**src/rtl/stopwatch_time_core.sv**
```systemverilog
// MM:SS.cc BCD stopwatch driven by the centisecond tick, with start/stop, lap freeze and clear.
// Optional STOPWATCH_OVERFLOW_HOLD_EN: saturate at MIN_LIMIT:59.99 and flag overflow instead of wrapping.
module stopwatch_time_core #(
  parameter int MIN_LIMIT = 59  // legal range 1..99
) (
  input  logic       clk,
  input  logic       reset,
  input  logic       tick_cs,
  input  logic       start_stop,
  input  logic       lap,
  input  logic       clear,
  output logic [3:0] min_t,
  output logic [3:0] min_o,
  output logic [3:0] sec_t,
  output logic [3:0] sec_o,
  output logic [3:0] cs_t,
  output logic [3:0] cs_o,
  output logic       running,
  output logic       lap_active
`ifdef STOPWATCH_OVERFLOW_HOLD_EN
  ,
  output logic       overflow
`endif
);

  typedef enum logic [1:0] {IDLE, RUN, LAP, STOP} state_t;

  typedef struct packed {
    logic [3:0] min_t;
    logic [3:0] min_o;
    logic [3:0] sec_t;
    logic [3:0] sec_o;
    logic [3:0] cs_t;
    logic [3:0] cs_o;
  } bcd_time_t;

  localparam logic [3:0] MIN_T_LIM = 4'(MIN_LIMIT / 10);
  localparam logic [3:0] MIN_O_LIM = 4'(MIN_LIMIT % 10);

  state_t    state, state_nxt;
  bcd_time_t cnt, cnt_nxt, cnt_inc;
  bcd_time_t snap, snap_nxt;
  bcd_time_t disp;
  logic      count_en;

  // Next-state decode: clear beats start_stop, which beats lap.
  always_comb begin
    state_nxt = state;
    if (clear) begin
      state_nxt = IDLE;
    end else if (start_stop) begin
      case (state)
        IDLE:    state_nxt = RUN;
        RUN:     state_nxt = STOP;
        LAP:     state_nxt = STOP;
        STOP:    state_nxt = RUN;
        default: state_nxt = IDLE;
      endcase
    end else if (lap) begin
      case (state)
        RUN:     state_nxt = LAP;
        LAP:     state_nxt = RUN;
        STOP:    state_nxt = IDLE;
        default: state_nxt = state;
      endcase
    end
  end

  always_ff @(posedge clk or posedge reset) begin
    if (reset) state <= IDLE;
    else       state <= state_nxt;
  end

  // BCD ripple increment; minutes at the limit fold the whole count back to zero.
  always_comb begin
    cnt_inc = cnt;
    if (cnt.cs_o != 4'd9) begin
      cnt_inc.cs_o = cnt.cs_o + 4'd1;
    end else begin
      cnt_inc.cs_o = 4'd0;
      if (cnt.cs_t != 4'd9) begin
        cnt_inc.cs_t = cnt.cs_t + 4'd1;
      end else begin
        cnt_inc.cs_t = 4'd0;
        if (cnt.sec_o != 4'd9) begin
          cnt_inc.sec_o = cnt.sec_o + 4'd1;
        end else begin
          cnt_inc.sec_o = 4'd0;
          if (cnt.sec_t != 4'd5) begin
            cnt_inc.sec_t = cnt.sec_t + 4'd1;
          end else begin
            cnt_inc.sec_t = 4'd0;
            if (cnt.min_t == MIN_T_LIM && cnt.min_o == MIN_O_LIM) begin
              cnt_inc.min_t = 4'd0;
              cnt_inc.min_o = 4'd0;
            end else if (cnt.min_o != 4'd9) begin
              cnt_inc.min_o = cnt.min_o + 4'd1;
            end else begin
              cnt_inc.min_o = 4'd0;
              cnt_inc.min_t = cnt.min_t + 4'd1;
            end
          end
        end
      end
    end
  end

  assign count_en = (state == RUN || state == LAP) && tick_cs && !clear;

`ifdef STOPWATCH_OVERFLOW_HOLD_EN
  logic ovf, ovf_nxt;
  logic at_max;
  assign at_max = (cnt == {MIN_T_LIM, MIN_O_LIM, 4'd5, 4'd9, 4'd9, 4'd9});
`endif

  always_comb begin
    cnt_nxt  = cnt;
    snap_nxt = snap;
`ifdef STOPWATCH_OVERFLOW_HOLD_EN
    ovf_nxt  = ovf;
`endif
    if (clear) begin
      cnt_nxt  = '0;
      snap_nxt = '0;
`ifdef STOPWATCH_OVERFLOW_HOLD_EN
      ovf_nxt  = 1'b0;
`endif
    end else if (!start_stop && lap && state == STOP) begin
      cnt_nxt  = '0;
      snap_nxt = '0;
`ifdef STOPWATCH_OVERFLOW_HOLD_EN
      ovf_nxt  = 1'b0;
`endif
    end else begin
      // Snapshot takes the pre-increment value even when a tick lands in the same cycle.
      if (!start_stop && lap && state == RUN) snap_nxt = cnt;
      if (count_en) begin
`ifdef STOPWATCH_OVERFLOW_HOLD_EN
        if (at_max) ovf_nxt = 1'b1;
        else        cnt_nxt = cnt_inc;
`else
        cnt_nxt = cnt_inc;
`endif
      end
    end
  end

  always_ff @(posedge clk or posedge reset) begin
    if (reset) begin
      cnt  <= '0;
      snap <= '0;
    end else begin
      cnt  <= cnt_nxt;
      snap <= snap_nxt;
    end
  end

`ifdef STOPWATCH_OVERFLOW_HOLD_EN
  always_ff @(posedge clk or posedge reset) begin
    if (reset) ovf <= 1'b0;
    else       ovf <= ovf_nxt;
  end
  assign overflow = ovf;
`endif

  assign disp       = (state == LAP) ? snap : cnt;
  assign min_t      = disp.min_t;
  assign min_o      = disp.min_o;
  assign sec_t      = disp.sec_t;
  assign sec_o      = disp.sec_o;
  assign cs_t       = disp.cs_t;
  assign cs_o       = disp.cs_o;
  assign running    = (state == RUN) || (state == LAP);
  assign lap_active = (state == LAP);

endmodule

```
**config.mk**
```make
export PLATFORM = ihp-sg13g2
export DESIGN_NAME = stopwatch_time_core
export DESIGN_NICKNAME = d
export VERILOG_FILES = /design/src/rtl/stopwatch_time_core.sv
export SDC_FILE = /design/constraint.sdc
export NUM_CORES = 1
export LEC_CHECK = 0
export BUFFER_PORTS_ARGS = -buffer_cell sg13g2_buf_4
export CAP_MARGIN = 5
export CORE_AREA = 18 18 88 159
export CTS_BUF_LIST = sg13g2_buf_16
export DETAILED_ROUTE_END_ITERATION = 8
export DIE_AREA = 0 0 106 177
export MAX_ROUTING_LAYER = Metal4
export PLACE_DENSITY = 0.73
export REMOVE_ABC_BUFFERS = 1
export SKIP_CTS_REPAIR_TIMING = 1
export SYNTH_ARGS = -nofsm -noshare
export SYNTH_HDL_FRONTEND = slang
export SYNTH_SLANG_ARGS = --single-unit
```
**constraint.sdc**
```tcl
create_clock -name clk -period 2.7 [get_ports clk]
set_input_delay 0.54 -clock clk [delete_from_list [all_inputs] [get_ports clk]]
set_output_delay 0.54 -clock clk [all_outputs]
set_load 0.05 [all_outputs]
```
**ihp-sg13g2_excerpts/config.mk**
```make
# Excerpt of ihp-sg13g2/config.mk
# A value set with ?= is a default, which the design's own settings replace.
export DONT_USE_CELLS += \
sg13g2_lgcp_1 \
sg13g2_sighold \
sg13g2_slgcp_1 \
sg13g2_dfrbp_2
export MIN_ROUTING_LAYER    ?= Metal2
export MAX_ROUTING_LAYER    ?= Metal5
```
**ihp-sg13g2_excerpts/tech.lef**
```lef
# Excerpt of ihp-sg13g2/lef/sg13g2_tech.lef
LAYER Metal2
  TYPE ROUTING ;
  DIRECTION VERTICAL ;
  PITCH 0.48 ;
  WIDTH 0.20 ;
END Metal2
LAYER Metal3
  TYPE ROUTING ;
  DIRECTION HORIZONTAL ;
  PITCH 0.42 ;
  WIDTH 0.20 ;
END Metal3
LAYER Metal4
  TYPE ROUTING ;
  DIRECTION VERTICAL ;
  PITCH 0.48 ;
  WIDTH 0.20 ;
END Metal4
LAYER Metal5
  TYPE ROUTING ;
  DIRECTION HORIZONTAL ;
  PITCH 0.42 ;
  WIDTH 0.20 ;
END Metal5
# Excerpt of ihp-sg13g2/lef/sg13g2_stdcell.lef
SITE CoreSite
  CLASS CORE ;
  SIZE 0.48 BY 3.78 ;
END CoreSite
```
**ihp-sg13g2_excerpts/setRC.tcl**
```tcl
# Excerpt of ihp-sg13g2/setRC.tcl
# Resistance in kohm and capacitance in pF, per um of wire. Final timing uses extracted values instead.
set_layer_rc -layer Metal2 -resistance 2.53519E-03 -capacitance 1.69121E-04
set_layer_rc -layer Metal3 -resistance 1.54329E-03 -capacitance 1.82832E-04
set_layer_rc -layer Metal4 -resistance 6.31424E-04 -capacitance 1.66454E-04
set_layer_rc -layer Metal5 -resistance 6.84051E-04 -capacitance 8.57431E-05
set_wire_rc -signal -resistance 2.07259E-03 -capacitance 1.73072E-04
set_wire_rc -clock -resistance 2.48603E-03 -capacitance 1.44812E-04
```
**ihp-sg13g2_excerpts/cells.lib**
```liberty
/* An excerpt, not the whole library; the values are those that the flow read. Cells: for some kinds
   of gate, the type with the most total area after synthesis. Some cells of the worst setup path
   after layout are included. Delay tables are given for some arcs of that path, cut to the rows and
   columns near its slews and loads. Of an arc's conditions, only those that set its delay on the
   path are kept. Everything else is left out. */
/* ihp-sg13g2/lib/sg13g2_stdcell_typ_1p20V_25C.lib */
library (sg13g2_stdcell_typ_1p20V_25C) {
  delay_model : table_lookup;
  capacitive_load_unit (1,pf);
  leakage_power_unit : "1pW";
  time_unit : "1ns";
  voltage_unit : "1V";
  nom_temperature : 25;
  nom_voltage : 1.2;
  operating_conditions (sg13g2_stdcell_typ_1p20V_25C) {
    process : 1;
    temperature : 25;
    voltage : 1.2;
  }
  lu_table_template (TIMING_DELAY_7x7ds1) {
    variable_1 : input_net_transition;
    variable_2 : total_output_net_capacitance;
  }
  cell (sg13g2_buf_1) {
    area : 7.2576;
    pin (X) {
      direction : "output";
      function : "A";
      timing () {
        related_pin : "A";
        timing_sense : positive_unate;
        timing_type : combinational;
        cell_rise (TIMING_DELAY_7x7ds1) {
          index_1 ("0.0186, 0.0966, 0.174, 0.3294");
          index_2 ("0.0234, 0.039, 0.0648");
          values ( \
            "0.115315, 0.158891, 0.230819", \
            "0.149228, 0.192875, 0.26469", \
            "0.170779, 0.214343, 0.286279", \
            "0.202704, 0.246186, 0.317797" \
          );
        }
      }
    }
    pin (A) {
      direction : "input";
      capacitance : 0.00226339;
    }
  }
  cell (sg13g2_buf_4) {
    area : 14.5152;
    pin (X) {
      direction : "output";
      function : "A";
      timing () {
        related_pin : "A";
        timing_sense : positive_unate;
        timing_type : combinational;
        cell_rise (TIMING_DELAY_7x7ds1) {
          index_1 ("0.0186, 0.0966");
          index_2 ("0.001, 0.0936, 0.156");
          values ( \
            "0.0708627, 0.146472, 0.190494", \
            "0.112562, 0.189354, 0.233147" \
          );
        }
      }
    }
    pin (A) {
      direction : "input";
      capacitance : 0.00370215;
    }
  }
  cell (sg13g2_dfrbpq_1) {
    area : 48.9888;
    cell_leakage_power : 510.516;
    pin (Q) {
      direction : "output";
      function : "IQ";
      timing () {
        related_pin : "CLK";
        timing_sense : non_unate;
        timing_type : rising_edge;
        cell_rise (TIMING_DELAY_7x7ds1) {
          index_1 ("0.0186, 0.0966");
          index_2 ("0.001, 0.0234, 0.039");
          values ( \
            "0.156312, 0.221556, 0.264872", \
            "0.193883, 0.259702, 0.303134" \
          );
        }
      }
    }
    pin (CLK) {
      direction : "input";
      capacitance : 0.00276968;
    }
    pin (D) {
      direction : "input";
      capacitance : 0.00141962;
    }
    pin (RESET_B) {
      direction : "input";
      capacitance : 0.00508666;
    }
    ff (IQ,IQN) {
      clear : "RESET_B'";
      clocked_on : "CLK";
      next_state : "D";
    }
  }
  cell (sg13g2_inv_1) {
    area : 5.4432;
    cell_leakage_power : 63.0032;
    pin (Y) {
      direction : "output";
      function : "!(A)";
    }
    pin (A) {
      direction : "input";
      capacitance : 0.00286745;
    }
  }
  cell (sg13g2_nand2_1) {
    area : 7.2576;
    pin (Y) {
      direction : "output";
      function : "!(A*B)";
      timing () {
        related_pin : "B";
        timing_sense : negative_unate;
        timing_type : combinational;
        cell_fall (TIMING_DELAY_7x7ds1) {
          index_1 ("0.0186, 0.0966, 0.174, 0.3294");
          index_2 ("0.001, 0.0234, 0.039");
          values ( \
            "0.0350609, 0.128175, 0.191859", \
            "0.0596944, 0.16506, 0.229528", \
            "0.0739712, 0.196359, 0.264002", \
            "0.0923331, 0.247586, 0.323694" \
          );
        }
      }
    }
    pin (A) {
      direction : "input";
      capacitance : 0.00288593;
    }
    pin (B) {
      direction : "input";
      capacitance : 0.00297812;
    }
  }
  cell (sg13g2_nand2b_1) {
    area : 9.072;
    pin (Y) {
      direction : "output";
      function : "!(!A_N*B)";
      timing () {
        related_pin : "A_N";
        timing_sense : positive_unate;
        timing_type : combinational;
        cell_rise (TIMING_DELAY_7x7ds1) {
          index_1 ("0.0966, 0.174");
          index_2 ("0.0234, 0.039, 0.0648");
          values ( \
            "0.151485, 0.195193, 0.267197", \
            "0.173123, 0.216762, 0.288729" \
          );
        }
      }
    }
    pin (A_N) {
      direction : "input";
      capacitance : 0.00224218;
    }
    pin (B) {
      direction : "input";
      capacitance : 0.00302537;
    }
  }
  cell (sg13g2_nand3_1) {
    area : 9.072;
    cell_leakage_power : 87.1848;
    pin (Y) {
      direction : "output";
      function : "!(A*B*C)";
    }
    pin (A) {
      direction : "input";
      capacitance : 0.00287977;
    }
    pin (B) {
      direction : "input";
      capacitance : 0.00300949;
    }
    pin (C) {
      direction : "input";
      capacitance : 0.00297917;
    }
  }
  cell (sg13g2_nor2_1) {
    area : 7.2576;
    cell_leakage_power : 82.9235;
    pin (Y) {
      direction : "output";
      function : "!(A+B)";
    }
    pin (A) {
      direction : "input";
      capacitance : 0.00304068;
    }
    pin (B) {
      direction : "input";
      capacitance : 0.00291906;
    }
  }
  cell (sg13g2_o21ai_1) {
    area : 9.072;
    cell_leakage_power : 126.64;
    pin (Y) {
      direction : "output";
      function : "!((A1+A2)*B1)";
      timing () {
        related_pin : "B1";
        timing_sense : negative_unate;
        timing_type : combinational;
        when : "(!A1 * A2)";
        cell_rise (TIMING_DELAY_7x7ds1) {
          index_1 ("0.0186, 0.0966");
          index_2 ("0.001, 0.0234");
          values ( \
            "0.0262113, 0.103863", \
            "0.049992, 0.147256" \
          );
        }
      }
    }
    pin (A1) {
      direction : "input";
      capacitance : 0.00337155;
    }
    pin (A2) {
      direction : "input";
      capacitance : 0.0033406;
    }
    pin (B1) {
      direction : "input";
      capacitance : 0.00320963;
    }
  }
}
```
# == Cells and area after synthesis, for the excerpt's cell types ==
# synth_cell_usage
cell,count,total_area_um2
dfrbpq_1,50,2449.4
o21ai_1,60,544.3
nand3_1,32,290.3
nand2_1,33,239.5
inv_1,37,201.4
nor2_1,20,145.2
buf_1,18,130.6
nand2b_1,8,72.6
types not in the excerpt (19),74,872.7
all cells,332,4946.1

# == Cell delays on the worst setup path of the routed design ==
# Extracted parasitics: loads include the wires, and delays are computed at the effective capacitance, not at the whole load.
# layout_path_start
kind,register to output
launch_clock_arrival_ns,0.1609
# layout_arcs
cell,arc,edge_in_out,wire_delay_in_ns,input_transition_ns,load_cap_pF,arc_delay_ns
dfrbpq_1,CLK to Q,rise to rise,0.0000,0.0225,0.0303,0.2424
nand2b_1,A_N to Y,rise to rise,0.0003,0.1286,0.0357,0.1947
buf_1,A to X,rise to rise,0.0006,0.1582,0.0262,0.1740
buf_1,A to X,rise to rise,0.0002,0.1133,0.0359,0.1886
nand2_1,B to Y,rise to fall,0.0006,0.1521,0.0058,0.0949
o21ai_1,B1 to Y,fall to rise,0.0001,0.0644,0.0050,0.0559
buf_4,A to X,rise to rise,0.0000,0.0950,0.0522,0.1536
# layout_path_end
arrival_time_ns,1.2676
required_ns,2.1600
path_slack_ns,0.8924

==> out/summary.log <==
INFO  status         status=complete, no violations
INFO  clock_tree     worst_skew_pair_later_pin_latency=0.16ns
INFO  synthesis      synth-compound-area-share=14.53%
INFO  routing        total_routed_wire_length_on_the_metal2_layer=4.849mm
INFO  power          worst_ir_drop_vdd=3.364mV
INFO  synthesis      post_synth_most_frequent_cells=60 x o21ai_1, 50 x dfrbpq_1, 37 x inv_1, 33 x nand2_1, 32 x nand3_1
INFO  setup_path     setup.worst_path.start=state[0]
INFO  grt            grt_pass1_vias=2241
INFO  die            die-area=18760squm
INFO  timing         drv_fanout=0
INFO  synthesis      synth.mux.area_fraction=1.834%
INFO  final_layout   stdcell_area=5888squm
INFO  synthesis      synthesis.area=4946squm
INFO  synthesis      synth_top_cell_area_share=49.52%
INFO  timing         fin_tns_setup=0ns
INFO  placement      place_area=5447squm
INFO  routing        drt_wl_total=8.492mm
INFO  synthesis      synth_xor_area_share=2.935%
INFO  routing        drtIter0Drc=167
INFO  grt            grt_remaining_overflow=0
INFO  setup_path     rrSetupSlack=1.21ns
INFO  timing         relSlewSlack=83.63%
INFO  setup_path     regToRegEndpoint=cnt[9]
INFO  routing        dr.pass1.iters=4
INFO  timing         final_max_slew_viol_count=0
INFO  timing         hold_violations=0
INFO  power          static_power_due_to_leakage=272.7nW
INFO  clock_tree     clockRootBuffer=buf_16
INFO  setup_path     arrival=1.27ns
INFO  timing         timing.fmax=553.2MHz
INFO  synthesis      seq_area_frac_synth=49.52%
INFO  grt            gr_util_all_layers=9.502%
INFO  flow_run       max-cap-violations=0
INFO  routing        drtAntennaViolNets=0
INFO  synthesis      yosys_register_bits=50
INFO  routing        route.detailed.drc=0
INFO  synthesis      synth.avg_cell_area=14.90squm
INFO  timing         final.period_utilization=66.95%
INFO  routing        routed_wire_length_per_instance=21.94um
INFO  synthesis      synthDistinctLibCells=27
INFO  clock_tree     cts_tree=done
INFO  synthesis      combinational_family_with_the_most_area_after_synthesis=simple AND/OR/NAND/NOR gates
INFO  min_path       holdCritPathClass=flop to flop
INFO  setup_path     critical_path.startpoint_type=flop
INFO  setup_path     critPathCaptureType=output pin
INFO  final_layout   final_nets=389
INFO  routing        dr_wl_metal4=184um
INFO  setup_path     worstPathMaxFanout=8
INFO  power          p_per_area=306.7nW/um^2
INFO  grt            first_pass_grt_wire_length=13.94mm
INFO  synthesis      ys_warn_count=1
INFO  routing        vias_per_cell=6.114
INFO  clock_tree     cts_inserted_buffers=9
INFO  timing         post-route-min-period=1.808ns
INFO  routing        wl_metal3=3.458mm
INFO  clock_tree     cts_num_sinks=50
INFO  die            die_width=106um
INFO  placement      numPortBuffers=31
INFO  setup_path     setup.worst_path.end=sec_o[2]
INFO  setup_path     worst-r2r-cell-count=6
INFO  timing         setup_viol=0
INFO  die            start_util=50.81%
INFO  synthesis      ys.flop_type=dfrbpq_1
INFO  synthesis      yosysTopAreaCell=dfrbpq_1
INFO  clock_tree     cts.reportedPaths.clkPinSlew=0.02ns
INFO  timing         unrepaired_setup_endpoints_after_global_routing=no
INFO  die            num_io_pins=32
INFO  die            core_area=9734squm
INFO  timing         timing.clock.skew=0.002560ns
INFO  synthesis      most_common_cell_in_the_netlist=o21ai_1
INFO  grt            grt_start_max_net_pins=9
INFO  setup_path     regToRegStartpoint=state[0]
INFO  grt            grt_antenna_before_repair=0
INFO  placement      place.gp.congestion=0.6299
INFO  synthesis      synth-simple-area-share=23.81%
INFO  synthesis      ys_top_cells_by_area=dfrbpq_1 50%, o21ai_1 11%, nand3_1 5.9%
INFO  synthesis      synth_cells=332
INFO  die            tap-cell-count=0
INFO  setup_path     cp.required=2.16ns
INFO  final_layout   layout_cell_share_with_drive_strength_beyond_1=11.37%
INFO  die            rows=37
INFO  clock_tree     cts-root-to-sink-buffers=2
INFO  routing        num_vias=2366
INFO  die            die_height=177um
INFO  final_layout   area_growth_syn_to_layout=19.04%
INFO  setup_path     timing_worst_setup_path_type=flop to output pin
INFO  final_layout   n_antenna_cell=0
INFO  clock_tree     cts_max_level=3
INFO  placement      dpl.hpwl=6.355mm
INFO  timing         timing_worst_slew_pin_value=0.4104ns
-- cell type report --
class	count	area (sq um)
multi-input combinational	225	2132
clock buffer	9	408.2
clock inverter	6	32.66
fill	531	3847
inverter	37	201.4
sequential	50	2449
timing repair buffer	60	664.1
-- registers in the layout, summed over array words and instances (netlist names) --
register / flops
state: 2
cnt: 24
snap: 24
-- cells in the final DEF (no fill, tap or decap), types with 2 or more instances in the layout --
cell type and n:
o21ai_1 60, dfrbpq_1 50, inv_1 43, nand2_1 33
nand3_1 32, buf_4 31, buf_1 27, nor2_1 20
a21oi_1 15, nor2b_1 14, buf_16 9, nand2b_1 8
nand4_1 6, xnor2_1 6, mux2_1 5, xor2_1 4
and4_1 4, a21o_1 3, and2_1 3, nor3_1 3
or3_1 2, nand3b_1 2, buf_2 2
-- critical path: stages (launching register included) --
cell and delay, ns:
dfrbpq_1 0.24, nand2b_1 0.19, buf_1 0.17, buf_1 0.19, nand2_1 0.09, o21ai_1 0.06, buf_4 0.15
-- per-layer routing --
layer | up-vias | track usage (%) | share of wire (%)
Metal1 | 1259 | - | -
Metal2 | 1056 | 19.31 | 57
Metal3 | 51 | 9.265 | 41
Metal4 | 0 | 0 | 2.2
Metal5 | - | - | 0
-- worst min-delay path by stage --
stage	start	end	slack, ns	depth (start not counted)
global route	snap[14]	snap[14]	0.32	2
global placement	snap[19]	snap[19]	0.29	2
detailed placement	snap[11]	snap[11]	0.30	2
floorplan	cnt[20]	snap[20]	0.28	2
finish	snap[8]	snap[8]	0.30	2
CTS	snap[9]	snap[9]	0.31	2
-- kinds of logic after synthesis --
family	after synthesis
XOR/XNOR	10
multiplexers	5
buffers and inverters	57
AO/OA/AOI/OAI	78
flip-flops	50
AND/OR/NAND/NOR	132
-- power by group --
| group | total (mW) | switching [mW] | internal, mW |
|---|---|---|---|
| Combinational | 0.0782 | 0.0545 | 0.0237 |
| Sequential | 1.02 | 0.00497 | 1.01 |
| Clock | 0.712 | 0.221 | 0.491 |
| Total | 1.81 | 0.281 | 1.53 |
-- stage by stage --
stage,total power [mW],setup WS (ns),hold slack [ns],utilization [%],instances
3_5_place_dp,1.101,1.019,0.2993,55.96,372
5_1_grt,1.853,0.7480,0.3218,60.48,387
6_report,1.806,0.8924,0.3031,60.48,387
4_1_cts,1.817,0.8830,0.3075,60.48,387
3_3_place_gp,1.099,1.075,0.2941,55.96,372
2_1_floorplan,1.068,0.5429,0.2769,-,312
(Power assumes the default switching activity.)
